<file path="src/rtl/fetch_pkg.sv">
// Shared types and widths for the fetch front end: FSM states and the
// {pc, instruction} entry held in the prefetch FIFO.
package fetch_pkg;

   localparam int unsigned WORD_BYTES = 4;
   localparam int unsigned PC_W       = 32;
   localparam int unsigned INSTR_W    = 32;

   typedef enum logic [1:0] {
      IDLE,
      WAIT,
      DISCARD
   } fetch_state_t;

   typedef struct packed {
      logic [PC_W-1:0]    pc;
      logic [INSTR_W-1:0] instr;
   } fetch_entry_t;

endpackage

</file>
<file path="src/rtl/prefetch_fifo.sv">
// Ring buffer of fetched {pc, instruction} entries; clear beats push and pop.
// Head reads as zero while empty.
module prefetch_fifo
   import fetch_pkg::*;
#(
   parameter int unsigned DEPTH = 4,
   localparam int unsigned PTR_W = $clog2(DEPTH),
   localparam int unsigned CNT_W = PTR_W + 1
) (
   input  logic             clk,
   input  logic             reset,
   input  logic             push,
   input  fetch_entry_t     wr_data,
   input  logic             pop,
   input  logic             clear,
   output fetch_entry_t     rd_data,
   output logic [CNT_W-1:0] count
);

   fetch_entry_t     mem [DEPTH];
   logic [PTR_W-1:0] rd_ptr;
   logic [PTR_W-1:0] wr_ptr;

   // DEPTH is a power of two, so the pointers wrap naturally
   always_ff @(posedge clk or posedge reset) begin
      if (reset) begin
         rd_ptr <= '0;
         wr_ptr <= '0;
         count  <= '0;
      end else if (clear) begin
         rd_ptr <= '0;
         wr_ptr <= '0;
         count  <= '0;
      end else begin
         if (push) wr_ptr <= wr_ptr + PTR_W'(1);
         if (pop)  rd_ptr <= rd_ptr + PTR_W'(1);
         count <= count + CNT_W'(push) - CNT_W'(pop);
      end
   end

   always_ff @(posedge clk) begin
      if (push && !clear) mem[wr_ptr] <= wr_data;
   end

   assign rd_data = (count != '0) ? mem[rd_ptr] : '0;

endmodule

</file>
<file path="src/rtl/fetch_prefetch_buffer.sv">
// Sequential instruction fetch with one outstanding memory request, a prefetch
// FIFO toward decode and branch redirect. Define FETCH_PERF_EN for perf counters.
module fetch_prefetch_buffer
   import fetch_pkg::*;
#(
   parameter logic [PC_W-1:0] RESET_PC = 32'h0000_0000,
   parameter int unsigned     DEPTH    = 4
) (
   input  logic               clk,
   input  logic               reset,
   output logic               imem_req,
   output logic [PC_W-1:0]    imem_addr,
   input  logic               imem_valid,
   input  logic [INSTR_W-1:0] imem_data,
   input  logic               flush,
   input  logic [PC_W-1:0]    flush_pc,
   output logic               out_valid,
   input  logic               out_ready,
   output logic [INSTR_W-1:0] out_instruction,
   output logic [PC_W-1:0]    out_pc
`ifdef FETCH_PERF_EN
   ,
   output logic [31:0]        perf_fetched,
   output logic [31:0]        perf_flushed
`endif
);

   localparam int unsigned CNT_W = $clog2(DEPTH) + 1;

   fetch_state_t     state;
   fetch_state_t     state_nxt;
   logic [PC_W-1:0]  fetch_pc;
   logic             issue;
   logic             push;
   logic             pop;
   logic [CNT_W-1:0] count;
   logic [CNT_W:0]   count_after;
   fetch_entry_t     head;
   fetch_entry_t     wr_entry;

   assign pop         = out_valid && out_ready && !flush;
   assign count_after = {1'b0, count} + (CNT_W+1)'(1) - (CNT_W+1)'(pop);

   // Issue/accept decisions; a slot is reserved at issue so a push never overflows
   always_comb begin
      state_nxt = state;
      issue     = 1'b0;
      push      = 1'b0;
      unique case (state)
         IDLE: begin
            if (!flush && (count < CNT_W'(DEPTH))) begin
               issue     = 1'b1;
               state_nxt = WAIT;
            end
         end
         WAIT: begin
            if (flush) begin
               state_nxt = imem_valid ? IDLE : DISCARD;
            end else if (imem_valid) begin
               push = 1'b1;
               if (count_after < (CNT_W+1)'(DEPTH)) issue = 1'b1;
               else                                  state_nxt = IDLE;
            end
         end
         DISCARD: begin
            if (imem_valid) state_nxt = IDLE;
         end
         default: state_nxt = IDLE;
      endcase
   end

   always_ff @(posedge clk or posedge reset) begin
      if (reset) begin
         state    <= IDLE;
         fetch_pc <= RESET_PC;
      end else begin
         state <= state_nxt;
         if (flush)      fetch_pc <= flush_pc & ~PC_W'(WORD_BYTES - 1);
         else if (issue) fetch_pc <= fetch_pc + PC_W'(WORD_BYTES);
      end
   end

   assign imem_req  = issue && !reset;
   assign imem_addr = fetch_pc;

   // In WAIT without flush, fetch_pc has already advanced one word past the request
   assign wr_entry = '{pc: fetch_pc - PC_W'(WORD_BYTES), instr: imem_data};

   prefetch_fifo #(
      .DEPTH (DEPTH)
   ) u_fifo (
      .clk     (clk),
      .reset   (reset),
      .push    (push),
      .wr_data (wr_entry),
      .pop     (pop),
      .clear   (flush),
      .rd_data (head),
      .count   (count)
   );

   assign out_valid       = (count != '0);
   assign out_instruction = head.instr;
   assign out_pc          = head.pc;

`ifdef FETCH_PERF_EN
   always_ff @(posedge clk or posedge reset) begin
      if (reset) begin
         perf_fetched <= '0;
         perf_flushed <= '0;
      end else begin
         if (push)  perf_fetched <= perf_fetched + 32'd1;
         if (flush) perf_flushed <= perf_flushed + 32'd1;
      end
   end
`endif

endmodule
</file>
<file path="config.mk">
export PLATFORM = asap7
export DESIGN_NAME = fetch_prefetch_buffer
export DESIGN_NICKNAME = d
export VERILOG_FILES = /design/src/rtl/fetch_pkg.sv /design/src/rtl/prefetch_fifo.sv /design/src/rtl/fetch_prefetch_buffer.sv
export SDC_FILE = /design/constraint.sdc
export NUM_CORES = 1
export LEC_CHECK = 0
export ABC_CLOCK_PERIOD_IN_PS = 380
export BUFFER_PORTS_ARGS = -buffer_cell BUFx2_ASAP7_75t_R
export CAP_MARGIN = 15
export CORE_MARGIN = 1.5
export CORE_UTILIZATION = 56
export CORNER = TC
export DETAILED_ROUTE_END_ITERATION = 6
export PLACE_DENSITY_LB_ADDON = 0.12
export SKIP_CTS_REPAIR_TIMING = 1
export SLEW_MARGIN = 30
export SYNTH_ARGS = -nofsm -noshare
export SYNTH_HDL_FRONTEND = slang
export SYNTH_SLANG_ARGS = --single-unit
</file>
<file path="constraint.sdc">
# times in ps, capacitances in fF
create_clock -name clk -period 380 [get_ports clk]
set_clock_uncertainty 10 [all_clocks]
set_input_delay 57 -clock clk [delete_from_list [all_inputs] [get_ports clk]]
set_output_delay 57 -clock clk [all_outputs]
set_load 5 [all_outputs]
</file>
<file path="asap7_excerpts/config.mk">
# Some lines of asap7/config.mk
# The design's config.mk overrides what is set with ?=.
export DONT_USE_CELLS          = *x1p*_ASAP7* *xp*_ASAP7*
export DONT_USE_CELLS          += SDF* ICG*
export IO_PLACER_H             ?= M4
export IO_PLACER_V             ?= M5
export PLACE_DENSITY ?= 0.60
export MIN_ROUTING_LAYER       ?= M2
export MIN_CLK_ROUTING_LAYER   ?= M4
export MAX_ROUTING_LAYER       ?= M7
</file>
<file path="asap7_excerpts/tech.lef">
# Some lines of asap7/lef/asap7_tech_1x_201209.lef
LAYER M1
  TYPE ROUTING ;
  DIRECTION VERTICAL ;
  PITCH 0.036 ;
  WIDTH 0.018 ;
END M1
LAYER M2
  TYPE ROUTING ;
  DIRECTION HORIZONTAL ;
  WIDTH 0.018 ;
  PITCH 0.045 0.036 ;
END M2
LAYER M3
  TYPE ROUTING ;
  DIRECTION VERTICAL ;
  PITCH 0.036 ;
  WIDTH 0.018 ;
END M3
LAYER M4
  TYPE ROUTING ;
  DIRECTION HORIZONTAL ;
  PITCH 0.048 ;
  WIDTH 0.024 ;
END M4
LAYER M5
  TYPE ROUTING ;
  DIRECTION VERTICAL ;
  PITCH 0.048 ;
  WIDTH 0.024 ;
END M5
LAYER M6
  TYPE ROUTING ;
  DIRECTION HORIZONTAL ;
  PITCH 0.064 ;
  WIDTH 0.032 ;
END M6
LAYER M7
  TYPE ROUTING ;
  DIRECTION VERTICAL ;
  PITCH 0.064 ;
  WIDTH 0.032 ;
  TYPE ROUTING ;
  DIRECTION VERTICAL ;
END M7
# Some lines of asap7/lef/asap7sc7p5t_28_R_1x_220121a.lef
SITE asap7sc7p5t
  CLASS CORE ;
  SIZE 0.054 BY 0.270 ;
END asap7sc7p5t
</file>
<file path="asap7_excerpts/setRC.tcl">
# Some lines of asap7/setRC.tcl
# kohm/um and fF/um, for estimates until the routed wires are extracted.
set_layer_rc -layer M2 -resistance 4.62311E-02 -capacitance 1.84542E-01
set_layer_rc -layer M3 -resistance 3.63251E-02 -capacitance 1.53955E-01
set_layer_rc -layer M4 -resistance 2.03083E-02 -capacitance 1.89434E-01
set_layer_rc -layer M5 -resistance 1.93005E-02 -capacitance 1.71593E-01
set_layer_rc -layer M6 -resistance 1.18619E-02 -capacitance 1.76146E-01
set_layer_rc -layer M7 -resistance 1.25311E-02 -capacitance 1.47030E-01
set_wire_rc -signal -resistance 3.23151E-02 -capacitance 1.73323E-01
set_wire_rc -clock -resistance 5.13971E-02 -capacitance 1.44549E-01
</file>
<file path="asap7_excerpts/cells.lib">
/* Excerpt of the cell library that the flow read, with its values unchanged. It holds, for a
   selection of cell families, the type with the most instances after synthesis (run 1). Some cells
   of the worst setup path after layout (run 1) are included. Some of that path's arcs have their
   delay table, in full. The other tables are samples, cut to their first index points. Units and
   nominal conditions, the same in each file, are given once. Everything else is left out. */
/* asap7/lib/NLDM/asap7sc7p5t_AO_RVT_TT_nldm_211120.lib.gz */
library (asap7sc7p5t_AO_RVT_TT_nldm_211120) {
  delay_model : table_lookup;
  capacitive_load_unit (1,ff);
  leakage_power_unit : "1pW";
  time_unit : "1ps";
  voltage_unit : "1V";
  input_threshold_pct_fall : 50;
  input_threshold_pct_rise : 50;
  nom_temperature : 25;
  nom_voltage : 0.7;
  output_threshold_pct_fall : 50;
  output_threshold_pct_rise : 50;
  slew_lower_threshold_pct_fall : 10;
  slew_lower_threshold_pct_rise : 10;
  slew_upper_threshold_pct_fall : 90;
  slew_upper_threshold_pct_rise : 90;
  operating_conditions (PVT_0P7V_25C) {
    process : 1;
    temperature : 25;
    voltage : 0.7;
  }
  power_lut_template (power_template_7x7_x1) {
    variable_1 : input_transition_time;
    variable_2 : total_output_net_capacitance;
  }
  cell (AO21x1_ASAP7_75t_R) {
    area : 0.08748;
    leakage_power () {
      value : 121.333;
    }
    pin (Y) {
      direction : output;
      function : "(A1 * A2) + (B)";
      internal_power () {
        related_pin : "B";
        when : "(!A1 * !A2)";
        rise_power (power_template_7x7_x1) {
          index_1 ("5, 10");
          index_2 ("0.72, 1.44");
          values ( \
            "0.101072, 0.105126", \
            "0.096912, 0.100737" \
          );
        }
      }
    }
    pin (A1) {
      direction : input;
      capacitance : 0.556025;
      rise_capacitance : 0.556025;
      fall_capacitance : 0.547479;
    }
    pin (A2) {
      direction : input;
      capacitance : 0.57002;
      rise_capacitance : 0.57002;
      fall_capacitance : 0.56961;
    }
    pin (B) {
      direction : input;
      capacitance : 0.570737;
      rise_capacitance : 0.56451;
      fall_capacitance : 0.570737;
    }
  }
}
/* asap7/lib/NLDM/asap7sc7p5t_INVBUF_RVT_TT_nldm_220122.lib.gz */
library (asap7sc7p5t_INVBUF_RVT_TT_nldm_211120) {
  lu_table_template (delay_template_7x7_x1) {
    variable_1 : input_net_transition;
    variable_2 : total_output_net_capacitance;
  }
  cell (BUFx12f_ASAP7_75t_R) {
    area : 0.26244;
    pin (Y) {
      direction : output;
      function : "A";
      timing () {
        related_pin : "A";
        timing_sense : positive_unate;
        timing_type : combinational;
        cell_rise (delay_template_7x7_x1) {
          index_1 ("5, 10, 20, 40, 80, 160, 320");
          index_2 ("5.76, 11.52, 23.04, 46.08, 92.16, 184.32, 368.64");
          values ( \
            "15.1862, 17.7752, 22.2719, 30.6077, 46.8387, 79.0733, 143.455", \
            "16.961, 19.547, 24.0485, 32.4115, 48.6556, 80.9249, 145.258", \
            "20.194, 22.7676, 27.2723, 35.6106, 51.8465, 84.1, 148.491", \
            "25.062, 27.7024, 32.2982, 40.6709, 56.8764, 89.1262, 153.534", \
            "31.7529, 34.5034, 39.1339, 47.5545, 63.868, 96.2138, 160.479", \
            "40.5799, 43.5814, 48.4611, 56.9025, 73.1442, 105.411, 169.9", \
            "51.7309, 55.1891, 60.4784, 69.1332, 85.4139, 117.54, 181.874" \
          );
        }
      }
    }
    pin (A) {
      direction : input;
      capacitance : 2.34288;
      rise_capacitance : 2.34288;
      fall_capacitance : 2.34141;
    }
  }
  cell (INVx1_ASAP7_75t_R) {
    area : 0.04374;
    leakage_power () {
      value : 51.1588;
    }
    pin (Y) {
      direction : output;
      function : "!A";
    }
    pin (A) {
      direction : input;
      capacitance : 0.619928;
      rise_capacitance : 0.619928;
      fall_capacitance : 0.619647;
    }
  }
}
/* asap7/lib/NLDM/asap7sc7p5t_SEQ_RVT_TT_nldm_220123.lib */
library (asap7sc7p5t_SEQ_RVT_TT_nldm_220123) {
  power_lut_template (passive_power_template_7x1) {
    variable_1 : input_transition_time;
  }
  cell (DFFHQNx1_ASAP7_75t_R) {
    area : 0.2916;
    leakage_power () {
      value : 229.737;
    }
    pin (QN) {
      direction : output;
      function : "IQN";
    }
    pin (CLK) {
      direction : input;
      capacitance : 0.474736;
      rise_capacitance : 0.474467;
      fall_capacitance : 0.474736;
      internal_power () {
        when : "(!D * !QN)";
        fall_power (passive_power_template_7x1) {
          index_1 ("5, 10");
          values ( \
            "0.573837, 0.570405" \
          );
        }
      }
    }
    pin (D) {
      direction : input;
      capacitance : 0.558822;
      rise_capacitance : 0.558822;
      fall_capacitance : 0.555706;
    }
    ff (IQN,IQNN) {
      clocked_on : "CLK";
      next_state : "!D";
    }
  }
}
/* asap7/lib/NLDM/asap7sc7p5t_SIMPLE_RVT_TT_nldm_211120.lib.gz */
library (asap7sc7p5t_SIMPLE_RVT_TT_nldm_211120) {
  lu_table_template (delay_template_7x7_x1) {
    variable_1 : input_net_transition;
    variable_2 : total_output_net_capacitance;
  }
  cell (NAND2x1_ASAP7_75t_R) {
    area : 0.08748;
    leakage_power () {
      value : 91.2355;
    }
    pin (Y) {
      direction : output;
      function : "(!A) + (!B)";
      timing () {
        related_pin : "B";
        timing_sense : negative_unate;
        timing_type : combinational;
        cell_fall (delay_template_7x7_x1) {
          index_1 ("5, 10, 20, 40, 80, 160, 320");
          index_2 ("0.72, 1.44, 2.88, 5.76, 11.52, 23.04, 46.08");
          values ( \
            "6.5223, 8.65977, 12.8212, 21.0656, 37.5115, 70.413, 136.198", \
            "8.14373, 10.2745, 14.4145, 22.6994, 39.1016, 72.107, 137.834", \
            "10.2158, 13.1088, 17.7457, 25.9856, 42.3784, 75.3163, 141.036", \
            "12.9037, 16.8992, 23.1671, 32.7547, 49.335, 82.1571, 147.899", \
            "15.9811, 21.3879, 30.0204, 43.0511, 62.8081, 95.4389, 161.352", \
            "19.2702, 26.6206, 38.4652, 56.308, 82.4591, 122.475, 188.335", \
            "21.6028, 31.7518, 47.6553, 72.2157, 108.6, 161.703, 241.635" \
          );
        }
      }
    }
    pin (A) {
      direction : input;
      capacitance : 0.990183;
      rise_capacitance : 0.990183;
      fall_capacitance : 0.953971;
    }
    pin (B) {
      direction : input;
      capacitance : 0.990331;
      rise_capacitance : 0.988843;
      fall_capacitance : 0.990331;
    }
  }
}
</file>
The excerpt's cells in the synthesized netlist (run 1)
Instances and area
  DFFHQNx1: number 248, total area 72.317 um^2
  AO21x1: number 211, total area 18.458 um^2
  NAND2x1: number 195, total area 17.059 um^2
  INVx1: number 172, total area 7.523 um^2
  types not in the excerpt (32): number 846, total area 96.272 um^2
  total: number 1672, total area 211.629 um^2

Worst setup path after layout (run 1), arc by arc
Loads are pin plus wire capacitance. Wire resistance can move a delay away from a plain table lookup.
Start of the path
  path type: flip-flop to output port
  launch clock arrival: 95.5 ps
Arcs
  DFFASRHQNx1: arc CLK -> QN, edge in and out rise -> rise, input wire delay 0.0 ps, input slew 15.2 ps, fanout 1, load 1.28 fF, arc delay 58.8 ps, output arrival 154.3 ps
  BUFx6f: arc A -> Y, edge in and out rise -> rise, input wire delay 0.1 ps, input slew 24.5 ps, fanout 4, load 9.96 fF, arc delay 26.0 ps, output arrival 180.4 ps
  BUFx12f: arc A -> Y, edge in and out rise -> rise, input wire delay 0.5 ps, input slew 20.0 ps, fanout 7, load 16.35 fF, arc delay 23.8 ps, output arrival 204.7 ps
  BUFx24: arc A -> Y, edge in and out rise -> rise, input wire delay 1.4 ps, input slew 19.6 ps, fanout 6, load 10.88 fF, arc delay 26.6 ps, output arrival 232.7 ps
  NAND2x1: arc B -> Y, edge in and out rise -> fall, input wire delay 5.8 ps, input slew 22.0 ps, fanout 1, load 0.48 fF, arc delay 9.5 ps, output arrival 248.0 ps
  OA211x2: arc B -> Y, edge in and out fall -> fall, input wire delay 0.0 ps, input slew 10.4 ps, fanout 1, load 0.68 fF, arc delay 34.8 ps, output arrival 282.9 ps
  OA21x2: arc A2 -> Y, edge in and out fall -> fall, input wire delay 0.1 ps, input slew 13.1 ps, fanout 1, load 1.36 fF, arc delay 25.9 ps, output arrival 308.8 ps
  BUFx6f: arc A -> Y, edge in and out fall -> fall, input wire delay 0.1 ps, input slew 11.0 ps, fanout 1, load 5.13 fF, arc delay 19.5 ps, output arrival 328.4 ps
End of the path
  arrival time: 329.0 ps
  required time: 313.0 ps
  path slack: -16.0 ps

==> flow_summary.ini, run 1 <==
[logic_synthesis]
netlist_instances = 1672
synth_flop_cell = DFFHQNx1
syn_area_per_cell_sq_um = 0.127
ys_types = 36
ys_warn_count = 1
yosysSeqAreaShare_pct = 41.2
ys_ff_latch = 287
synthArstFlopShare_pct = 13.6
netlist_area_sq_um = 212

[place]
dp.cells = 1930
io_buffers = 160
routabilityCongestion = 0.564
post_dp_cell_area_sq_um = 225
dpl.hpwl_mm = 2.79

[worst_setup_path]
crit_required_ps = 313
timing.critical_path.mode_cell = BUFx6f
cp_slowest_stage_delay_ps = 59
cp_cell_sequence = BUFx6f -> BUFx12f -> BUFx24 -> NAND2x1 -> OA211x2 -> OA21x2 -> BUFx6f
endpoint_kind = output port
path_max_fanout = 7
critPathKind = reg -> out
start_kind = register
slowest_stage = DFFASRHQNx1
worstPathArrival_ps = 329
cp_top_family = buffers and inverters
cp_num_buf_inv = 4

[final_layout]
mostFrequentLayoutCells = DFFHQNx1, BUFx2, AO21x1
fillers = 1931
final_area_sq_um = 256
drive_gt1_share_pct = 45.8
syn2layout_area_growth_pct = 20.8
fin_cells = 2150
multi_input_area_sq_um = 107
final_nets = 2054
diodes = 0
mostFrequentLayoutCell = DFFHQNx1
seqCellArea_sq_um = 87.1

[timing]
drv_slew = 0
setup_viol = 62
finalHoldViolations = 0
rsz0062_at_grt = true
fmax_mhz = 2530
period_share_pct = 104
whs_ps = 5.80
fin_ws_ps = -16.0
tightest_slew_ps = 130
relSlewSlack_pct = 59.4
timing.final.crit_period_ps = 396

[power_and_ir_drop]
pwr_density_cell_nw_per_um2 = 16700
max-vdd-ir-drop_mv = 5.46
cellLeakagePower_nw = 252

[run_status]
status = finished with violations
violations = setup timing

[die]
ioPinCount = 167
die_h_um = 22.4
fp.coreArea_sq_um = 372
dieArea_sq_um = 504
start_util_pct = 56.9
die_w_um = 22.4
rows = 71

[global_route]
grt_pass1_vias = 13400
grt_max_degree = 85
globalRouteTotalUtil_pct = 10.0
gr-total-overflow = 0
grt_pass1_wl_mm = 6.77

[clock_tree]
cts-root-buf = BUFx4
clkSlewWorstSetupHoldPaths_ps = 15
htreeDepth = 2
cts_tree = done
clkSinkCount = 287
cts_max_path_buffers = 3
numCtsBuffers = 37
clock_latency_ps = 96

[routing]
drtIter0Drc = 377
routed_wl_mm = 4.71
ant_nets = 0
dr.pass1.iters = 4
viasPerCell = 7.24
vias = 15600
wire_per_inst_um = 2.19
drc = 0

[flow_run]
cap_violations = 0

[worst_hold_path]
hold_path.class = in -> reg
path summary, 6_finish.rpt:
kind	from	endpoint	slack, ps	depth (start not counted)
worst max-delay path	u_fifo.rd_ptr[0]	out_pc[26]	-16	7
worst min-delay path	flush_pc[28]	imem_addr[28]	6	4
worst max register to register	imem_addr[7]	imem_addr[27]	36	6
worst min register to register	u_fifo.wr_ptr[0]	u_fifo.wr_ptr[0]	54	1
max in group asynchronous	reset	imem_addr[9]	297	4
min in group asynchronous	reset	imem_addr[30]	19	4
area by class of cell:
type / count / area share [%]
clock buffers: 59 / 3.24
multi-input cells: 1067 / 42.1
repair buffers: 376 / 15.2
flip-flops and latches: 287 / 34.1
well taps: 142 / 1.62
inverters: 172 / 2.96
tie cells: 43 / 0.736
clock inverters: 4 / 0.0913
logic make-up after synthesis:
logic type / Yosys count / share of synthesized area (%)
AO/OA/AOI/OAI: 510 / 25.3
XOR/XNOR: 33 / 2.50
adder cells (fa/ha/maj): 1 / 0.0965
buffers and inverters: 316 / 8.72
flip-flops: 287 / 41.2
other: 2 / 0.0413
AND/OR/NAND/NOR: 523 / 22.2
where the power goes:
part | internal [mW] | leakage (nW) | switching, mW | total, mW
registers | 1.34 | 62.3 | 0.188 | 1.53
logic | 1.08 | 179 | 0.925 | 2.01
clock network | 0.398 | 10.9 | 0.320 | 0.718
total | 2.82 | 252 | 1.43 | 4.26
worst reg2reg max path: stages (launching register included):
cell and delay (ps):
DFFASRHQNx1 78, OR5x1 63, OR3x1 52, BUFx3 36
OR3x1 34, OR4x1 41, AO31x2 22
synth_stat cells (all sizes together), types with 15 or more instances:
cell type  instances  share of area [%]
AND2             149                6.2
AND3              20               0.83
AND4              16               0.77
AO21             211                8.7
BUF              144                5.2
DFFASRHQN         39                7.0
DFFHQN           248                 34
INV              172                3.6
NAND2            195                8.1
NOR2              78                3.2
OA21             126                6.1
OA211            126                6.9
OR3               19               0.79
OR4               15               0.72
XNOR2             33                2.5
layer usage:
metal,global-route usage (%),vias to the layer above,routed length (um)
M7,0,-,0
M6,0,0,0
M5,2.19,0,111
M4,3.02,123,494
M3,20.1,866,2260
M2,23.7,8429,1840
M1,-,6152,-
stage by stage:
| step | TNS [ps] | setup slack (ps) | total power [mW] | utilization (%) |
|---|---|---|---|---|
| detailed placement | 0 | 19.7 | 3.21 | 60.4 |
| CTS | -3326 | -55.2 | 3.91 | 62.7 |
| floorplan | 0 | 39.9 | 2.93 | - |
| global placement | 0 | 24.7 | 3.19 | 60.4 |
| global route | -1436 | -28.5 | 4.38 | 68.8 |
| finish | -732 | -16.0 | 4.26 | 68.8 |
flip-flops by register name, indices dropped and copies added, names as in the netlist:
name,count
state,2
u_fifo.count,3
u_fifo.rd_ptr,2
imem_addr,30
u_fifo.wr_ptr,2
u_fifo.mem,248
Note: power is estimated with default switching activity, not from simulation.
==> run 2: changes to the inputs <==
--- a/config.mk
+++ b/config.mk
@@ -8,8 +8,10 @@
 export ABC_CLOCK_PERIOD_IN_PS = 380
 export BUFFER_PORTS_ARGS = -buffer_cell BUFx2_ASAP7_75t_R
 export CAP_MARGIN = 15
+export CELL_PAD_IN_SITES_DETAIL_PLACEMENT = 1
+export CELL_PAD_IN_SITES_GLOBAL_PLACEMENT = 2
 export CORE_MARGIN = 1.5
-export CORE_UTILIZATION = 56
+export CORE_UTILIZATION = 39
 export CORNER = TC
 export DETAILED_ROUTE_END_ITERATION = 6
 export PLACE_DENSITY_LB_ADDON = 0.12
==> flow_summary.ini, run 2 (synthesized netlist as in run 1, its figures left out) <==
[run_status]
status = finished with violations
violations = setup timing

[worst_hold_path]
hold_path.class = in -> reg

[timing]
tightest_slew_ps = 140
fin_ws_ps = -36.1
finalSetupTns_ps = -1472
finalHoldViolations = 0
timing.final.crit_period_ps = 416
setup_viol = 63
fmax_mhz = 2400
period_share_pct = 109
rsz0062_at_grt = true
drv_slew = 0
relSlewSlack_pct = 56.3

[final_layout]
final_nets = 2007
final_util_pct = 46.0
fillers = 3519
diodes = 0
syn2layout_area_growth_pct = 16.0
drive_gt1_share_pct = 43.1
largest_register_ffs = 248
top_register = u_fifo.mem
mostFrequentLayoutCells = DFFHQNx1, BUFx2, AO21x1
mostFrequentLayoutCell = DFFHQNx1

[worst_setup_path]
path_max_fanout = 34
cp_top_family = buffers and inverters
worstPathArrival_ps = 349
rr_endpoint = imem_addr[29]
ff2ff_path_depth = 5
crit_start = u_fifo.rd_ptr[0]
start_kind = register
path_depth = 6
cp_cell_sequence = BUFx24 -> BUFx8 -> NAND2x1 -> OA211x2 -> OA21x2 -> BUFx2
crit_required_ps = 313
slowest_stage = DFFASRHQNx1
critPathKind = reg -> out
cp_slowest_stage_delay_ps = 75
r2r_start = imem_addr[19]
rrSetupSlack_ps = 34
worstSetupEndpoint = out_instruction[17]
endpoint_kind = output port
cp_num_buf_inv = 3

[routing]
wirelength_m2_mm = 2.22
wire_per_inst_um = 2.53
viasPerCell = 7.32
drc = 0
dr.pass1.iters = 4
ant_nets = 0
drtIter0Drc = 268
dr_wl_m3_mm = 2.71
routed_wl_mm = 5.37
routed-wl-m4_um = 309
vias = 15500

[power_and_ir_drop]
cellLeakagePower_nw = 231
pwr_density_cell_nw_per_um2 = 16400
max-vdd-ir-drop_mv = 4.08

[die]
ioPinCount = 167
die_w_um = 26.3
die_h_um = 26.3
rows = 85
fp.coreArea_sq_um = 534
dieArea_sq_um = 691
start_util_pct = 39.6

[clock_tree]
clock_latency_ps = 89
cts_tree = done
htreeDepth = 1
clkSlewWorstSetupHoldPaths_ps = 18
numCtsBuffers = 18
clkSinkCount = 287
cts_max_path_buffers = 3
cts-root-buf = BUFx8

[global_route]
grt_pass1_wl_mm = 7.82
grt_pass1_vias = 13900
globalRouteTotalUtil_pct = 8.66
grt_max_degree = 67
gr-total-overflow = 0

[flow_run]
cap_violations = 0

[place]
dpl.hpwl_mm = 3.41
io_buffers = 160
routabilityCongestion = 0.538
[run 2: where the power goes]
group / total [mW] / switching [mW] / internal [mW]
registers: 1.52 / 0.178 / 1.34
logic: 1.80 / 0.892 / 0.905
clock network: 0.716 / 0.330 / 0.386
total: 4.03 / 1.40 / 2.63
[run 2: worst min path at each step]
| stage | end | startpoint | slack [ps] | cells after the start |
|---|---|---|---|---|
| 6_report | u_fifo.mem[0][13] | imem_data[13] | 3 | 3 |
| 5_1_grt | u_fifo.mem[2][12] | imem_data[12] | -0.03 | 3 |
| 4_1_cts | imem_addr[28] | flush_pc[28] | -24 | 2 |
| 3_5_place_dp | u_fifo.mem[3][23] | u_fifo.mem[3][23] | 55 | 2 |
| 3_3_place_gp | u_fifo.wr_ptr[0] | u_fifo.wr_ptr[0] | 53 | 1 |
| 2_1_floorplan | u_fifo.wr_ptr[0] | u_fifo.wr_ptr[0] | 51 | 1 |
[run 2: tightest hold or removal path: cells and delay by family]
family	cells	cell delay, ps
buffers and inverters	2	36
AOI/OAI and AO/OA	1	21
[run 2: metal layers]
layer / part of all wire, % / up-vias / GRT usage, %
M7: 0 / - / 0
M6: 0 / 0 / 0
M5: 2.4 / 0 / 1.48
M4: 5.8 / 111 / 2.05
M3: 50 / 572 / 18.5
M2: 41 / 8772 / 19.8
M1: - / 6045 / -
[run 2: cell type report]
cell class              count  area, sq um  area share, %
clock inverters             4        0.335          0.137
tie cells                  43         1.88          0.766
inverters                 172         7.54           3.07
well taps                 170         4.96           2.02
clock buffers              27         6.95           2.83
multi-input cells        1067          106           43.2
flip-flops and latches    287         87.1           35.5
repair buffers            348         30.7           12.5
[run 2: through the flow]
stage / worst slack, ps / area [sq um] / hold WS (ps) / instances / power, mW
2_1_floorplan: 39.9 / 213 / 50.8 / 1713 / 2.93
3_3_place_gp: 38.2 / 227 / 53.4 / 1971 / 3.24
3_5_place_dp: 36.2 / 227 / 54.6 / 1971 / 3.26
4_1_cts: -48.3 / 234 / -24.4 / 2002 / 3.96
5_1_grt: -51.4 / 246 / -0.0314 / 2118 / 4.18
6_report: -36.1 / 246 / 3.40 / 2118 / 4.03
==> run 3: changes to the inputs <==
--- a/config.mk
+++ b/config.mk
@@ -15,6 +15,7 @@
 export CORNER = TC
 export DETAILED_ROUTE_END_ITERATION = 6
 export PLACE_DENSITY_LB_ADDON = 0.12
+export REMOVE_ABC_BUFFERS = 1
 export SKIP_CTS_REPAIR_TIMING = 1
 export SLEW_MARGIN = 30
 export SYNTH_ARGS = -nofsm -noshare
==> flow_summary.ini, run 3 (synthesized netlist as in run 1, its figures left out) <==
[run_status]
status = finished with violations
violations = hold timing, setup timing

[timing]
setup_viol = 62
drv_slew = 0
finalSetupTns_ps = -986
period_share_pct = 109
rsz0062_at_grt = true
timing.final.crit_period_ps = 412
relSlewSlack_pct = 59.1
tightest_slew_ps = 131
fin_ws_ps = -32.4
fmax_mhz = 2420
finalHoldViolations = 1
whs_ps = -0.306

[clock_tree]
clkSinkCount = 287
cts-root-buf = BUFx8
cts_max_path_buffers = 3
cts_tree = done
clock_latency_ps = 89
htreeDepth = 1
clkSlewWorstSetupHoldPaths_ps = 18
numCtsBuffers = 18

[die]
rows = 85
start_util_pct = 39.6
dieArea_sq_um = 691
die_w_um = 26.3
ioPinCount = 167
die_h_um = 26.3
fp.coreArea_sq_um = 534

[power_and_ir_drop]
pwr-share-clk_pct = 17.2
seq_power_share_pct = 36.0
cellLeakagePower_nw = 249
switching_power_mw = 1.46
p_comb_share_pct = 46.8
power_mw = 4.26
switching_share_pct = 34.4
pwr_density_cell_nw_per_um2 = 16800
p_int_mw = 2.79
max-vdd-ir-drop_mv = 4.44

[routing]
routed_wl_mm = 5.47
vias = 15700
viasPerCell = 7.39
wire_per_inst_um = 2.57
dr.pass1.iters = 4
drtIter0Drc = 277
ant_nets = 0
drc = 0

[worst_hold_path]
hold_path.class = in -> async

[place]
routabilityCongestion = 0.531
io_buffers = 160
dp.cells = 1965
dpl.hpwl_mm = 3.25
post_dp_cell_area_sq_um = 227
post-place-ws_ps = 32.1

[worst_setup_path]
r2r_start = imem_addr[8]
crit_start = u_fifo.rd_ptr[0]
worstPathArrival_ps = 345
path_max_fanout = 57
ff2ff_path_depth = 6
worstSetupEndpoint = out_pc[26]
rrSetupSlack_ps = 34
start_kind = register
endpoint_kind = output port
critPathKind = reg -> out
crit_required_ps = 313
rr_endpoint = u_fifo.mem[2][63]

[final_layout]
syn2layout_area_growth_pct = 19.9
diodes = 0
largest_register_ffs = 248
top_register = u_fifo.mem
seqCellArea_sq_um = 87.1
final_nets = 2018
fin_cells = 2128
mostFrequentLayoutCells = DFFHQNx1, AO21x1, BUFx2
multi_input_area_sq_um = 108
final_util_pct = 47.5
drive_gt1_share_pct = 45.4
fillers = 3522
final_area_sq_um = 254
mostFrequentLayoutCell = DFFHQNx1

[global_route]
grt_pass1_wl_mm = 7.79
grt_max_degree = 136
globalRouteTotalUtil_pct = 8.60
grt_pass1_vias = 14100
gr-total-overflow = 0

[flow_run]
cap_violations = 0
==> run 3: critical path: stages, from the launching register on <==
cell and delay (ps):
DFFASRHQNx1 69, BUFx6f 30, BUFx16f 28, NAND2x1 27, OA211x2 30, OA21x2 22
BUFx2 27
==> run 3: power groups by stage <==
| stage | combinational (mW) | clock, mW | sequential, mW |
|---|---|---|---|
| finish | 1.99 | 0.731 | 1.53 |
| floorplan | 1.28 | 0 | 1.60 |
| detailed placement | 1.70 | 0 | 1.55 |
| global placement | 1.69 | 0 | 1.55 |
| global route | 2.09 | 0.766 | 1.55 |
| CTS | 1.70 | 0.741 | 1.52 |
==> run 3: metal layers <==
| layer | up-vias | share of wire (%) | routed length [um] | GRT usage, % |
|---|---|---|---|---|
| M7 | - | 0 | 0 | 0 |
| M6 | 0 | 0 | 0 | 0 |
| M5 | 0 | 1.8 | 96 | 1.25 |
| M4 | 111 | 6.3 | 346 | 1.87 |
| M3 | 598 | 48 | 2620 | 17.5 |
| M2 | 8952 | 44 | 2410 | 21.0 |
| M1 | 6066 | - | - | - |
==> run 3: area by class of cell <==
cell class,count,area share [%]
clock buffer,26,2.82
clock inverter,4,0.121
inverter,172,2.98
multi-input combinational,1067,42.8
sequential,287,34.3
tap,170,1.95
tie,43,0.742
timing repair buffer,358,14.3
timing repair inverter,1,0.0230
==> run 3: worst min-delay path by stage <==
stage | endpoint | cells past startpoint | slack, ps
global placement | u_fifo.wr_ptr[0] | 1 | 53
global route | imem_addr[18] | 3 | -0.6
finish | imem_addr[18] | 3 | -0.3
floorplan | u_fifo.count[2] | 1 | 44
detailed placement | u_fifo.wr_ptr[0] | 1 | 54
CTS | imem_addr[28] | 2 | -27
